==> config.mk <==
export PLATFORM = asap7
export DESIGN_NAME = store_run_ctrl_flat
export DESIGN_NICKNAME = d
export VERILOG_FILES = /design/src/rtl/store_run_ctrl_if.sv /design/src/rtl/store_run_ctrl.sv /design/src/flat_wrapper.sv
export SDC_FILE = /design/constraint.sdc
export NUM_CORES = 1
export LEC_CHECK = 0
export ABC_CLOCK_PERIOD_IN_PS = 1110
export BUFFER_PORTS_ARGS = -buffer_cell BUFx2_ASAP7_75t_R
export CORE_ASPECT_RATIO = 1.25
export CORE_MARGIN = 1
export CORE_UTILIZATION = 60
export CORNER = WC
export CTS_CLUSTER_SIZE = 14
export DETAILED_ROUTE_END_ITERATION = 8
export HOLD_SLACK_MARGIN = 8.0
export PLACE_DENSITY = 0.84
export SYNTH_ARGS = -nofsm -noshare
export SYNTH_HDL_FRONTEND = slang
export SYNTH_SLANG_ARGS = --single-unit
==> constraint.sdc <==
# times in ps, capacitances in fF
create_clock -name clk_i -period 1110 [get_ports clk_i]
set_input_delay 111 -clock clk_i [delete_from_list [all_inputs] [get_ports clk_i]]
set_output_delay 111 -clock clk_i [all_outputs]
set_load 2 [all_outputs]
==> src/rtl/store_run_ctrl_if.sv <==
// Range-buffer write port: valid/ready handshake carrying one {first,last} range.
interface store_run_ctrl_if #(
  parameter int unsigned ADDR_W = 32
) ();
  logic              buf_we_o;
  logic [ADDR_W-1:0] buf_first_o;
  logic [ADDR_W-1:0] buf_last_o;
  logic              buf_ready_i;

  modport master (output buf_we_o, buf_first_o, buf_last_o, input buf_ready_i);
  modport slave  (input buf_we_o, buf_first_o, buf_last_o, output buf_ready_i);
endinterface

==> src/rtl/store_run_ctrl.sv <==
// Tracks contiguous non-sp store runs, commits long runs to the range buffer,
// and raises a crash pulse when a jump follows a load inside a guarded range.
module store_run_ctrl #(
  parameter int unsigned ADDR_W  = 32,
  parameter int unsigned TIMEOUT = 10,
  parameter int unsigned MIN_RUN = 5,
  parameter int unsigned CNT_W   = 8
) (
  input  logic              clk_i,
  input  logic              rst_ni,
  input  logic              store_valid_i,
  input  logic [ADDR_W-1:0] store_addr_i,
  input  logic [1:0]        store_size_i,
  input  logic              store_is_sp_i,
  input  logic              tick_i,
  input  logic              load_valid_i,
  input  logic [ADDR_W-1:0] load_addr_i,
  output logic [ADDR_W-1:0] lookup_addr_o,
  input  logic              lookup_hit_i,
  input  logic              jump_valid_i,
  store_run_ctrl_if.master  buf_if,
  output logic              run_active_o,
  output logic              crash_o,
  output logic              drop_o
);
  localparam int unsigned TMR_W = $clog2(TIMEOUT + 1);

  typedef enum logic {IDLE, RUN} state_e;

  state_e            state_q, state_d;
  logic [ADDR_W-1:0] first_q, first_d, last_q, last_d;
  logic [CNT_W-1:0]  count_q, count_d;
  logic [TMR_W-1:0]  timer_q, timer_d;
  logic [1:0]        size_last_q, size_last_d;
  logic              pend_valid_q, pend_valid_d;
  logic [ADDR_W-1:0] pend_first_q, pend_first_d, pend_last_q, pend_last_d;
  logic              taint_q, taint_d;
  logic              crash_q, crash_d;
  logic              drop_q, drop_d;

  logic              eligible, contiguous, close, commit, accept, hit;
  logic [ADDR_W:0]   bytes_st, bytes_last, next_exp, range_end;

  // Contiguity and range end use one extra bit so a carry never aliases low addresses.
  assign eligible   = store_valid_i & ~store_is_sp_i & (store_size_i != 2'd3);
  assign bytes_st   = {{ADDR_W{1'b0}}, 1'b1} << store_size_i;
  assign bytes_last = {{ADDR_W{1'b0}}, 1'b1} << size_last_q;
  assign next_exp   = {1'b0, last_q} + bytes_st;
  assign contiguous = (next_exp == {1'b0, store_addr_i});
  assign range_end  = {1'b0, last_q} + bytes_last - 1'b1;
  assign hit        = lookup_hit_i | ((state_q == RUN) &&
                      ({1'b0, load_addr_i} >= {1'b0, first_q}) &&
                      ({1'b0, load_addr_i} <= range_end));

  always_comb begin
    state_d     = state_q;
    first_d     = first_q;
    last_d      = last_q;
    count_d     = count_q;
    timer_d     = timer_q;
    size_last_d = size_last_q;
    close       = 1'b0;
    unique case (state_q)
      IDLE: begin
        if (eligible) begin
          state_d     = RUN;
          first_d     = store_addr_i;
          last_d      = store_addr_i;
          count_d     = CNT_W'(1);
          timer_d     = TMR_W'(TIMEOUT);
          size_last_d = store_size_i;
        end
      end
      RUN: begin
        if (eligible) begin
          if (contiguous) begin
            last_d      = store_addr_i;
            count_d     = (count_q == '1) ? count_q : count_q + 1'b1;
            timer_d     = TMR_W'(TIMEOUT);
            size_last_d = store_size_i;
          end else begin
            close       = 1'b1;
            first_d     = store_addr_i;
            last_d      = store_addr_i;
            count_d     = CNT_W'(1);
            timer_d     = TMR_W'(TIMEOUT);
            size_last_d = store_size_i;
          end
        end else if (tick_i) begin
          if (timer_q != '0) begin
            timer_d = timer_q - 1'b1;
          end else begin
            close   = 1'b1;
            state_d = IDLE;
          end
        end
      end
      default: state_d = IDLE;
    endcase
  end

  // An accept in the same cycle frees the slot, so a concurrent commit is never dropped.
  assign commit = close & (count_q >= CNT_W'(MIN_RUN));
  assign accept = pend_valid_q & buf_if.buf_ready_i;

  always_comb begin
    pend_valid_d = pend_valid_q;
    pend_first_d = pend_first_q;
    pend_last_d  = pend_last_q;
    drop_d       = 1'b0;
    if (commit && (!pend_valid_q || accept)) begin
      pend_valid_d = 1'b1;
      pend_first_d = first_q;
      pend_last_d  = last_q;
    end else if (commit) begin
      drop_d = 1'b1;
    end else if (accept) begin
      pend_valid_d = 1'b0;
    end
  end

  always_comb begin
    crash_d = jump_valid_i & taint_q;
    taint_d = taint_q;
    if (load_valid_i) begin
      taint_d = hit;
    end else if (crash_d) begin
      taint_d = 1'b0;
    end
  end

  always_ff @(posedge clk_i or negedge rst_ni) begin
    if (!rst_ni) begin
      state_q      <= IDLE;
      first_q      <= '0;
      last_q       <= '0;
      count_q      <= '0;
      timer_q      <= '0;
      size_last_q  <= '0;
      pend_valid_q <= 1'b0;
      pend_first_q <= '0;
      pend_last_q  <= '0;
      taint_q      <= 1'b0;
      crash_q      <= 1'b0;
      drop_q       <= 1'b0;
    end else begin
      state_q      <= state_d;
      first_q      <= first_d;
      last_q       <= last_d;
      count_q      <= count_d;
      timer_q      <= timer_d;
      size_last_q  <= size_last_d;
      pend_valid_q <= pend_valid_d;
      pend_first_q <= pend_first_d;
      pend_last_q  <= pend_last_d;
      taint_q      <= taint_d;
      crash_q      <= crash_d;
      drop_q       <= drop_d;
    end
  end

  assign lookup_addr_o      = load_addr_i;
  assign buf_if.buf_we_o    = pend_valid_q;
  assign buf_if.buf_first_o = pend_first_q;
  assign buf_if.buf_last_o  = pend_last_q;
  assign run_active_o       = (state_q == RUN);
  assign crash_o            = crash_q;
  assign drop_o             = drop_q;
endmodule

==> src/flat_wrapper.sv <==
// flat-port wrapper written by rule: the top's interface ports become plain ports
module store_run_ctrl_flat 
#(
  parameter int unsigned ADDR_W  = 32,
  parameter int unsigned TIMEOUT = 10,
  parameter int unsigned MIN_RUN = 5,
  parameter int unsigned CNT_W   = 8
)
  (clk_i, rst_ni, store_valid_i, store_addr_i, store_size_i, store_is_sp_i, tick_i, load_valid_i, load_addr_i, lookup_addr_o, lookup_hit_i, jump_valid_i, run_active_o, crash_o, drop_o, buf_if_buf_we_o, buf_if_buf_first_o, buf_if_buf_last_o, buf_if_buf_ready_i);
  store_run_ctrl_if #(.ADDR_W(ADDR_W)) buf_if_i ();
  input  logic clk_i;
  input  logic rst_ni;
  input  logic store_valid_i;
  input  logic [ADDR_W-1:0] store_addr_i;
  input  logic [1:0] store_size_i;
  input  logic store_is_sp_i;
  input  logic tick_i;
  input  logic load_valid_i;
  input  logic [ADDR_W-1:0] load_addr_i;
  output logic [ADDR_W-1:0] lookup_addr_o;
  input  logic lookup_hit_i;
  input  logic jump_valid_i;
  output logic run_active_o;
  output logic crash_o;
  output logic drop_o;
  output wire logic [$bits(buf_if_i.buf_we_o)-1:0] buf_if_buf_we_o;
  output wire logic [$bits(buf_if_i.buf_first_o)-1:0] buf_if_buf_first_o;
  output wire logic [$bits(buf_if_i.buf_last_o)-1:0] buf_if_buf_last_o;
  input wire logic [$bits(buf_if_i.buf_ready_i)-1:0] buf_if_buf_ready_i;
  assign buf_if_buf_we_o = buf_if_i.buf_we_o;
  assign buf_if_buf_first_o = buf_if_i.buf_first_o;
  assign buf_if_buf_last_o = buf_if_i.buf_last_o;
  assign buf_if_i.buf_ready_i = buf_if_buf_ready_i;
  store_run_ctrl #(.ADDR_W(ADDR_W), .TIMEOUT(TIMEOUT), .MIN_RUN(MIN_RUN), .CNT_W(CNT_W)) u_core (.clk_i(clk_i), .rst_ni(rst_ni), .store_valid_i(store_valid_i), .store_addr_i(store_addr_i), .store_size_i(store_size_i), .store_is_sp_i(store_is_sp_i), .tick_i(tick_i), .load_valid_i(load_valid_i), .load_addr_i(load_addr_i), .lookup_addr_o(lookup_addr_o), .lookup_hit_i(lookup_hit_i), .jump_valid_i(jump_valid_i), .buf_if(buf_if_i), .run_active_o(run_active_o), .crash_o(crash_o), .drop_o(drop_o));
endmodule
Yosys cells after proc, flatten, opt, wreduce, memory -nomap -nowiden
Cells that the tools add are included.

Register bits: 147. Input port bits: 75. Output and inout bits: 100. Word-level logic and storage cells: 84.

Add/subtract/negate cells: 5. $lt $le $gt $ge: 3. Equal/unequal tests: 10. Shift operators: 2. Mux-type cells: 32. Bitwise logic cells: 8. Reductions and logical operators: 12.

Operators by type and width (number): $mux 32 (3); $add 32x33->33 (2); $shl 1x2->33 const A (2); $pmux 32 s2 (1); $eq 33x32->1 (1); $le 32x33->1 (1); $sub 33x1->33 const B (1); $ge 32x32->1 (1); $mux 8 (4); $mux 1 (16); $mux 4 (4); $pmux 8 s2 (1); $ne 3x3->1 const B (3); $reduce_and 3->1 (3); $add 8x1->8 const B (1); $eq 8x8->1 const B (1); $ge 8x3->1 const B (1); $ne 2x2->1 const B (4); $pmux 4 s2 (1); $and 1x1->1 (5); $reduce_bool 2->1 (2); $reduce_bool 4->1 (1); $sub 4x1->4 const B (1); $logic_and 1x1->1 (3); 8 further kinds (9).

Depth between registers and ports, before layout
Gate-level depths: netlist (run 1).

Depth after elaboration: 10. Gate-level depth with buffers: 18. Gate-level depth less buffers: 17.

Least setup slack after synthesis (run 1)
Ideal clock, no wire load.

Path kind: input-to-reg. Start: in store_size_i[0]. End: reg u_core.count_q[5]. Setup time: 39.1 ps. Arrival time: 960.8 ps. Data required time: 1070.9 ps. Slack: 110.1 ps. Cell stages on the path: 17. Buffers on the path: 1. Path through: INVx1 > AO21x2 > OR2x2 > FAx1 > XNOR2x2 > XNOR2x2 > XNOR2x2 > OR3x1 > AO21x1 > OR5x1 > OR5x1 > OR5x1 > OR5x1 > BUFx6f > OR3x1 > OR4x1 > OAI21x1.

Longest elaborated chain between the ends: 6. Elaborated cells on any way between the ends: 12. Classes of those cells: add/sub (1); eq/ne (5); shift (1); mux (3); bitwise (1); reduce/logical (1).

Ends and longest elaborated chain: from (decl) (RTL line flat_wrapper.sv:15) `input logic [1:0] store_size_i;`; $shl 1x2->33 (RTL line store_run_ctrl.sv:46) `assign bytes_st = {{ADDR_W{1'b0}}, 1'b1} << store_size_i;`; $add 32x33->33 (RTL line store_run_ctrl.sv:48) `assign next_exp = {1'b0, last_q} + bytes_st;`; $eq 33x32->1 (RTL line store_run_ctrl.sv:49) `assign contiguous = (next_exp == {1'b0, store_addr_i});`; $mux 8 (RTL line store_run_ctrl.sv:76) `if (contiguous) begin`; $mux 8 (RTL line store_run_ctrl.sv:75) `if (eligible) begin`; $pmux 8 s2 (RTL line store_run_ctrl.sv:63) `unique case (state_q)`; to (signal assigned) (RTL line store_run_ctrl.sv:150) `count_q <= count_d;`; to (decl) (RTL line store_run_ctrl.sv:32) `logic [CNT_W-1:0] count_q, count_d;`.

Parallel ways exist; a longest one is shown, timed or not. The select of a mux whose other input is x is not followed. A chain may end at the register's enable or synchronous reset.

Final worst setup path (run 1)
Start: reg u_core.last_q[1]. End: reg u_core.first_q[3].

Longest elaborated chain between the ends: 4.

Ends and longest elaborated chain: from (decl) (RTL line store_run_ctrl.sv:31) `logic [ADDR_W-1:0] first_q, first_d, last_q, last_d;`; from (signal assigned) (RTL line store_run_ctrl.sv:149) `last_q <= last_d;`; $add 32x33->33 (RTL line store_run_ctrl.sv:48); $eq 33x32->1 (RTL line store_run_ctrl.sv:49); $ne 2x2->1 (no line); $reduce_and 3->1 (no line); to (signal assigned) (RTL line store_run_ctrl.sv:148) `first_q <= first_d;`; to (decl) (RTL line store_run_ctrl.sv:31).

No other way between the ends.

==> metrics.md, run 1 <==
| Metric | Value |
|---|---|
| Post-route antenna net violation count | 0 |
| Final weighted congestion in routability-driven placement | 0.604 |
| Launching point of the worst reg2reg path | u_core.last_q[1] |
| WL final | 4110 um |
| Setup crit start kind | register |
| Leakage component of the power | 1900 nW |
| Minimum setup slack after placement | 17.6 ps |
| Final antenna diode count | 0 |
| Clock latency of the later-clocked register in the worst-skew pair | 130 ps |
| Number of fill cells in the layout | 1579 |
| Floorplan die height | 21.2 um |
| Top_reg_cell synth | DFFASRHQNx1 |
| Layout-stage area growth over the synthesis result | 12.8% |
| Starting utilization of the core area | 0.613 |
| Clock-pin slew of the registers on the worst-case setup and hold paths | 25 ps |
| Synth Instances | 1368 |
| Core Area | 290 um2 |
| Final worst hold slack | 20.3 ps |
| Type of the setup path with the least slack | register to register |
| Achievable Freq | 0.979 GHz |
| Slew Viols, Final | 0 |
| GRT Residual Overflow | 0 |
| Mapped Area | 178 um2 |
| Highest ir drop seen on vdd | 0.00154 V |
| Reg-to-reg endpoint | u_core.first_q[3] |
| Register-to-register setup slack | 89 ps |
| Async set or reset register ratio after synthesis | 1.00 |
| Count of placed standard cells in the final layout, fillers left out | 1782 |
| Worst endpoint required time | 1206 ps |
| Placement Cell Area | 195 um2 |
| Launching element of the worst setup path | u_core.last_q[1] |
| Share of Yosys cell area claimed by the top area cell type | 0.314 |
| Outcome | finished clean |
| Number of maximum-capacitance violations | 0 |
| Uppermost metal layer occupied by signal nets | M5 |
| Final-report hold violation count | 0 |
| Vias per Instance | 7.66 |
| Total half-perimeter wirelength after legalization and detailed placement | 3220 um |
| Root buffer cell | BUFx4 |
| Number of buffers inserted for hold repair after clock tree synthesis | 2 |
| Routed via count | 13648 |
| Number of setup buffers added after CTS | 0 |
| Period utilization | 0.920 |
| Number of port buffers | 174 |
| Clk sink count | 147 |
| Final standard cell area without fillers | 200 um2 |
| Setup repair after global routing missed its margin | no |
| CTS tree | done |
| Synth area leader | DFFASRHQNx1 |
| Setup violation total in the final timing report | 0 |
| Final-layout setup total negative slack | 0 ps |
| Number of buffers created by CTS | 17 |
| Power, Total | 0.643 mW |
| Maximum number of buffers from clock root to sink | 2 |
| Routed wl M4 | 420 um |
| Clock skew after layout | 10.4 ps |
| Kind of path behind the tightest hold check | primary input to asynchronous set/reset pin |
| Register bit total from synthesis | 147 |
| Resize count post-CTS | 0 |
| Fraction of layout instances using a drive strength above 1 | 0.401 |
| Total track usage | 0.133 |
| Transition time of the tightest slew-check pin | 256 ps |
| Data arrival time of the critical path | 1117 ps |
| Sequential cell area fraction in the yosys report | 0.314 |
| Post-layout minimum cycle time | 1021 ps |
| Detailed-routing iteration count for the pre-antenna-repair pass | 4 |
| Die Wd | 17.4 um |
| Relative slew margins | 0.201 |
| Core occupancy in the finished layout | 0.691 |
| Path depth of the worst reg2reg path | 15 |
| Avg Cell Area, Syn | 0.130 um2 |
| Kind of end point of the critical path | register |
| Post-route worst setup slack | 88.8 ps |
| Inst Count DP | 1747 |
| I/O Pins | 175 |
| Via count of the first global-routing pass | 12497 |
| Maximum number of pins on one net before global-route repair | 83 |
| Wire length of the first global-routing pass | 6360 um |
| Dominant cells by area after synthesis | DFFASRHQNx1, OA21x2, XNOR2x2, NAND2x1, XOR2x2 |
| Routed length on M2 | 1250 um |
| Warning count from the yosys run | 1 |
| Placement row count | 70 |
| Number of distinct library cells after synthesis | 46 |
| DRC violations left | 0 |
| PD cells | 3210 mW/mm2 |
| Wire per inst | 2.30 um |
| Number of nets in the layout | 1706 |
| DRC violation total after the first TritonRoute iteration | 242 |
| Die Area | 369 um2 |
| Max H-tree Level | 4 |
| Detail Route M3 WL | 2320 um |
| Critical path peak fanout | 38 |
==> metal layers <==
| metal | vias up | GRT usage |
|---|---|---|
| M1 | 5028 | - |
| M2 | 7535 | 0.267 |
| M3 | 947 | 0.310 |
| M4 | 138 | 0.0316 |
| M5 | 0 | 0.0317 |
| M6 | 0 | 0 |
| M7 | - | 0 |
==> synthesized netlist by cell type (21+ instances only) <==
library cell    n
AND2x2         59
AND3x1         32
AO21x1         85
BUFx2          95
DFFASRHQNx1   147
INVx1         154
NAND2x1       107
NOR2x1         48
OA211x2        21
OA21x2        136
OAI21x1        31
OR2x2          25
OR3x1          79
OR4x1          28
XNOR2x2        84
XOR2x2         53
==> sequential cells by signal, indices dropped and copies added, names as in the netlist <==
| signal | flops |
|---|---|
| u_core.drop_o | 1 |
| u_core.buf_if.buf_we_o | 1 |
| u_core.taint_q | 1 |
| u_core.last_q | 32 |
| u_core.buf_if.buf_last_o | 32 |
| u_core.count_q | 8 |
| u_core.run_active_o | 1 |
| u_core.timer_q | 4 |
| u_core.crash_o | 1 |
| u_core.size_last_q | 2 |
| u_core.buf_if.buf_first_o | 32 |
| u_core.first_q | 32 |
==> worst max path at each step <==
stage,end,slack [ps],cells after the start
2_1_floorplan,u_core.count_q[5],110,17
3_5_place_dp,u_core.first_q[1],18,17
3_3_place_gp,u_core.first_q[4],28,17
4_1_cts,u_core.first_q[3],99,15
5_1_grt,u_core.first_q[5],76,15
6_report,u_core.first_q[3],89,15
==> kinds of logic (layout without fill, tap and decap cells) <==
kind of cell | after synthesis | in the layout | share of synthesized area
adders and majority gates | 17 | 17 | 0.0134
buffers and inverters | 262 | 390 | 0.0848
other | 1 | 147 | 0.000246
and+or+nand+nor | 438 | 438 | 0.230
DFF | 147 | 147 | 0.314
xor gates and xnor gates | 137 | 137 | 0.124
AOI/OAI and AO/OA | 366 | 366 | 0.234
==> layout by cell type, fill, tap and decap left out, types with 9 or more instances in the layout <==
| cell type | netlist | routed |
|---|---|---|
| XOR2x2 | 53 | 53 |
| DFFASRHQNx1 | 147 | 147 |
| XNOR2x2 | 84 | 84 |
| AND4x1 | 16 | 16 |
| NAND2x1 | 107 | 107 |
| OA211x2 | 21 | 21 |
| MAJx2 | 15 | 15 |
| BUFx10 | 0 | 19 |
| AO21x1 | 85 | 85 |
| OR3x1 | 79 | 79 |
| AOI21x1 | 16 | 16 |
| AOI211x1 | 11 | 11 |
| OR4x1 | 28 | 28 |
| NOR2x1 | 48 | 48 |
| AND2x2 | 59 | 59 |
| OAI21x1 | 31 | 31 |
| AND3x1 | 32 | 32 |
| AO32x1 | 9 | 9 |
| INVx1 | 154 | 154 |
| TIEHIx1 | 1 | 147 |
| OR5x1 | 16 | 16 |
| AND5x1 | 12 | 12 |
| AO221x1 | 9 | 9 |
| OR2x2 | 25 | 25 |
| AO22x1 | 11 | 11 |
| BUFx2 | 95 | 198 |
| OA21x2 | 136 | 136 |
==> worst max-delay path: stages, from the launching register on <==
cell	delay, ps
DFFASRHQNx1	96
AO21x2	59
OR2x2	44
FAx1	34
XNOR2x2	65
XNOR2x2	44
XNOR2x2	52
OR3x1	48
AO21x1	36
OR5x1	73
OR5x1	76
OR5x1	74
OR5x1	108
NAND2x2	34
BUFx5	79
OA21x2	53
==> power breakdown <==
part	total [mW]	switching, mW	internal (mW)
registers	0.197	0.0282	0.168
logic	0.329	0.158	0.170
clock network	0.117	0.0502	0.0672
total	0.643	0.236	0.405
==> area by class of cell <==
class,count,area (um2),area share
flip-flops and latches,147,55.7,0.278
repair buffers,204,15.1,0.0756
tie cells,147,6.43,0.0321
well taps,140,4.08,0.0204
inverters,154,6.74,0.0336
clock inverters,9,1.01,0.00502
clock buffers,23,4.40,0.0220
multi-input cells,958,107,0.533
Power figures use the tool's default switching activity.
==> run 2, diff against run 1 <==
- CELL_PAD_IN_SITES_DETAIL_PLACEMENT: unset -> 2
- CELL_PAD_IN_SITES_GLOBAL_PLACEMENT: unset -> 2
- CORE_ASPECT_RATIO: 1.25 -> 1.2
- CORE_UTILIZATION: 60 -> 39
- CTS_CLUSTER_SIZE: 14 -> unset
- PLACE_DENSITY: 0.84 -> unset
- PLACE_DENSITY_LB_ADDON: unset -> 0.1
==> run 2 against run 1 <==
Effect of this change: clock power grew 34%; hold slack lost 4.8 ps; final cell count grew 2.1%; critical endpoint is now u_core.first_q[27]; highest routed layer unchanged.
==> metrics.md, run 2 (synthesized netlist as in run 1, its figures left out) <==
| Metric | Value |
|---|---|
| Outcome | finished clean |
| Detailed-routing iteration count for the pre-antenna-repair pass | 4 |
| Maximum number of buffers from clock root to sink | 2 |
| Resize count post-CTS | 0 |
| Number of setup buffers added after CTS | 0 |
| Worst endpoint required time | 1191 ps |
| Cell type group with the largest total delay on the critical path | simple AND/OR/NAND/NOR gates |
| Max H-tree Level | 4 |
| Switching Fraction | 0.360 |
| WL final | 4990 um |
| Achievable Freq | 0.997 GHz |
| Floorplan die height | 25.4 um |
| Kind of path behind the tightest hold check | primary input to asynchronous set/reset pin |
| Setup violation total in the final timing report | 0 |
| Post-route antenna net violation count | 0 |
| PD cells | 3380 mW/mm2 |
| Final-report hold violation count | 0 |
| Reported net switching power | 0.247 mW |
| Most common library cell in the layout ignoring fill and taps | BUFx2 |
| Number of fill cells in the layout | 2980 |
| Number of port buffers | 174 |
| Final antenna diode count | 0 |
| Relative contribution of the clock network to total power | 0.228 |
| Root buffer cell | BUFx8 |
| Design internal power | 0.438 mW |
| GRT Residual Overflow | 0 |
| Setup crit start kind | register |
| Kind of end point of the critical path | register |
| Maximum number of pins on one net before global-route repair | 67 |
| I/O Pins | 175 |
| Sequential cell area | 55.7 um2 |
| Wire per inst | 2.74 um |
| Clk sink count | 147 |
| Highest ir drop seen on vdd | 0.00110 V |
| Routed length on M2 | 1810 um |
| Clock-pin slew of the registers on the worst-case setup and hold paths | 20 ps |
| Routed via count | 13515 |
| Transition time of the tightest slew-check pin | 233 ps |
| Wire length of the first global-routing pass | 7480 um |
| Vias per Instance | 7.43 |
| Critical path buffers and inverters | 1 |
| Final-layout setup total negative slack | 0 ps |
| Launching point of the worst reg2reg path | u_core.last_q[1] |
| Die Area | 545 um2 |
| Period utilization | 0.904 |
| Setup repair after global routing missed its margin | no |
| Top library cells by usage in the layout, fill and taps aside | BUFx2, INVx1, DFFASRHQNx1, TIEHIx1, OA21x2 |
| Final weighted congestion in routability-driven placement | 0.581 |
| Core Area | 451 um2 |
| Launching element of the worst setup path | u_core.last_q[1] |
| Routed wl M4 | 275 um |
| Cell-by-cell listing of the critical path | AO21x2, OR2x2, FAx1, XNOR2x2, XNOR2x2, XNOR2x2, OR3x1, AO21x1, OR5x1, OR5x1, OR5x1, OR5x1, NAND2x2, BUFx6f, OA21x2 |
| Number of buffers created by CTS | 17 |
| Total half-perimeter wirelength after legalization and detailed placement | 3970 um |
| Flop pwr share | 0.285 |
| Data arrival time of the critical path | 1084 ps |
| Leakage component of the power | 1960 nW |
| Number of nets in the layout | 1712 |
| Fraction of power consumed by combinational cells | 0.486 |
| Clock skew after layout | 9.30 ps |
| Clock latency of the later-clocked register in the worst-skew pair | 118 ps |
| CTS tree | done |
| Critical path peak fanout | 25 |
| Type of the setup path with the least slack | register to register |
| Number of buffers inserted for hold repair after clock tree synthesis | 2 |
| Total track usage | 0.111 |
| Most common cell on crit path | OR5x1 |
| DRC violation total after the first TritonRoute iteration | 213 |
| Die Wd | 21.5 um |
| Starting utilization of the core area | 0.393 |
| Number of maximum-capacitance violations | 0 |
| Post-layout minimum cycle time | 1003 ps |
| Via count of the first global-routing pass | 13064 |
| Placement row count | 86 |
| Fraction of layout instances using a drive strength above 1 | 0.403 |
| Area of the multi-input gates | 107 um2 |
| Layout-stage area growth over the synthesis result | 14.6% |
| Relative slew margins | 0.271 |
| Detail Route M3 WL | 2800 um |
| Slew Viols, Final | 0 |
| Highest cell delay on the worst timing path | 100 ps |
| Critical-path cell with the highest stage delay | OR5x1 |
| Final worst hold slack | 15.5 ps |
| DRC violations left | 0 |
## run 2: power groups by stage
stage                     logic, mW  clock network, mW  registers (mW)
after floorplan               0.273                  0           0.188
after global placement        0.333                  0           0.198
after detailed placement      0.336                  0           0.199
after CTS                     0.338              0.159           0.197
after global routing          0.352              0.164           0.199
final                         0.334              0.157           0.196
## run 2: cell type report
cell class | count | share of cell area
tap | 172 | 0.0246
sequential | 147 | 0.274
multi-input combinational | 958 | 0.525
timing repair buffer | 210 | 0.0771
clock buffer | 23 | 0.0314
clock inverter | 9 | 0.00387
tie | 147 | 0.0316
inverter | 154 | 0.0331
## run 2: path summary, 6_finish.rpt
check | to | slack [ps] | depth (start not counted)
setup / recovery | u_core.first_q[27] | 107 | 15
min in group clk_i | u_core.crash_o | 25 | 2
hold reg to reg | u_core.count_q[7] | 93 | 1
hold / removal | u_core.buf_if.buf_last_o[30] | 16 | 2
max in group asynchronous | u_core.buf_if.buf_first_o[9] | 860 | 3
setup reg to reg | u_core.first_q[27] | 107 | 15
## run 2: stage by stage
stage | total power [mW] | instance area (um2) | util | worst slack (ps) | std cells
after global routing | 0.715 | 204 | 0.451 | 88.4 | 1820
after global placement | 0.531 | 196 | 0.435 | 68.2 | 1786
final | 0.687 | 204 | 0.451 | 107 | 1820
after detailed placement | 0.535 | 196 | 0.435 | 62.1 | 1786
after CTS | 0.694 | 204 | 0.451 | 110 | 1820
after floorplan | 0.462 | 184 | - | 110 | 1514
## run 2: per-layer routing
metal	track usage	up-vias	share of wire
M7	0	-	0
M6	0	0	0
M5	0.0229	0	0.021
M4	0.0256	109	0.055
M3	0.259	474	0.56
M2	0.224	7892	0.36
M1	-	5040	-
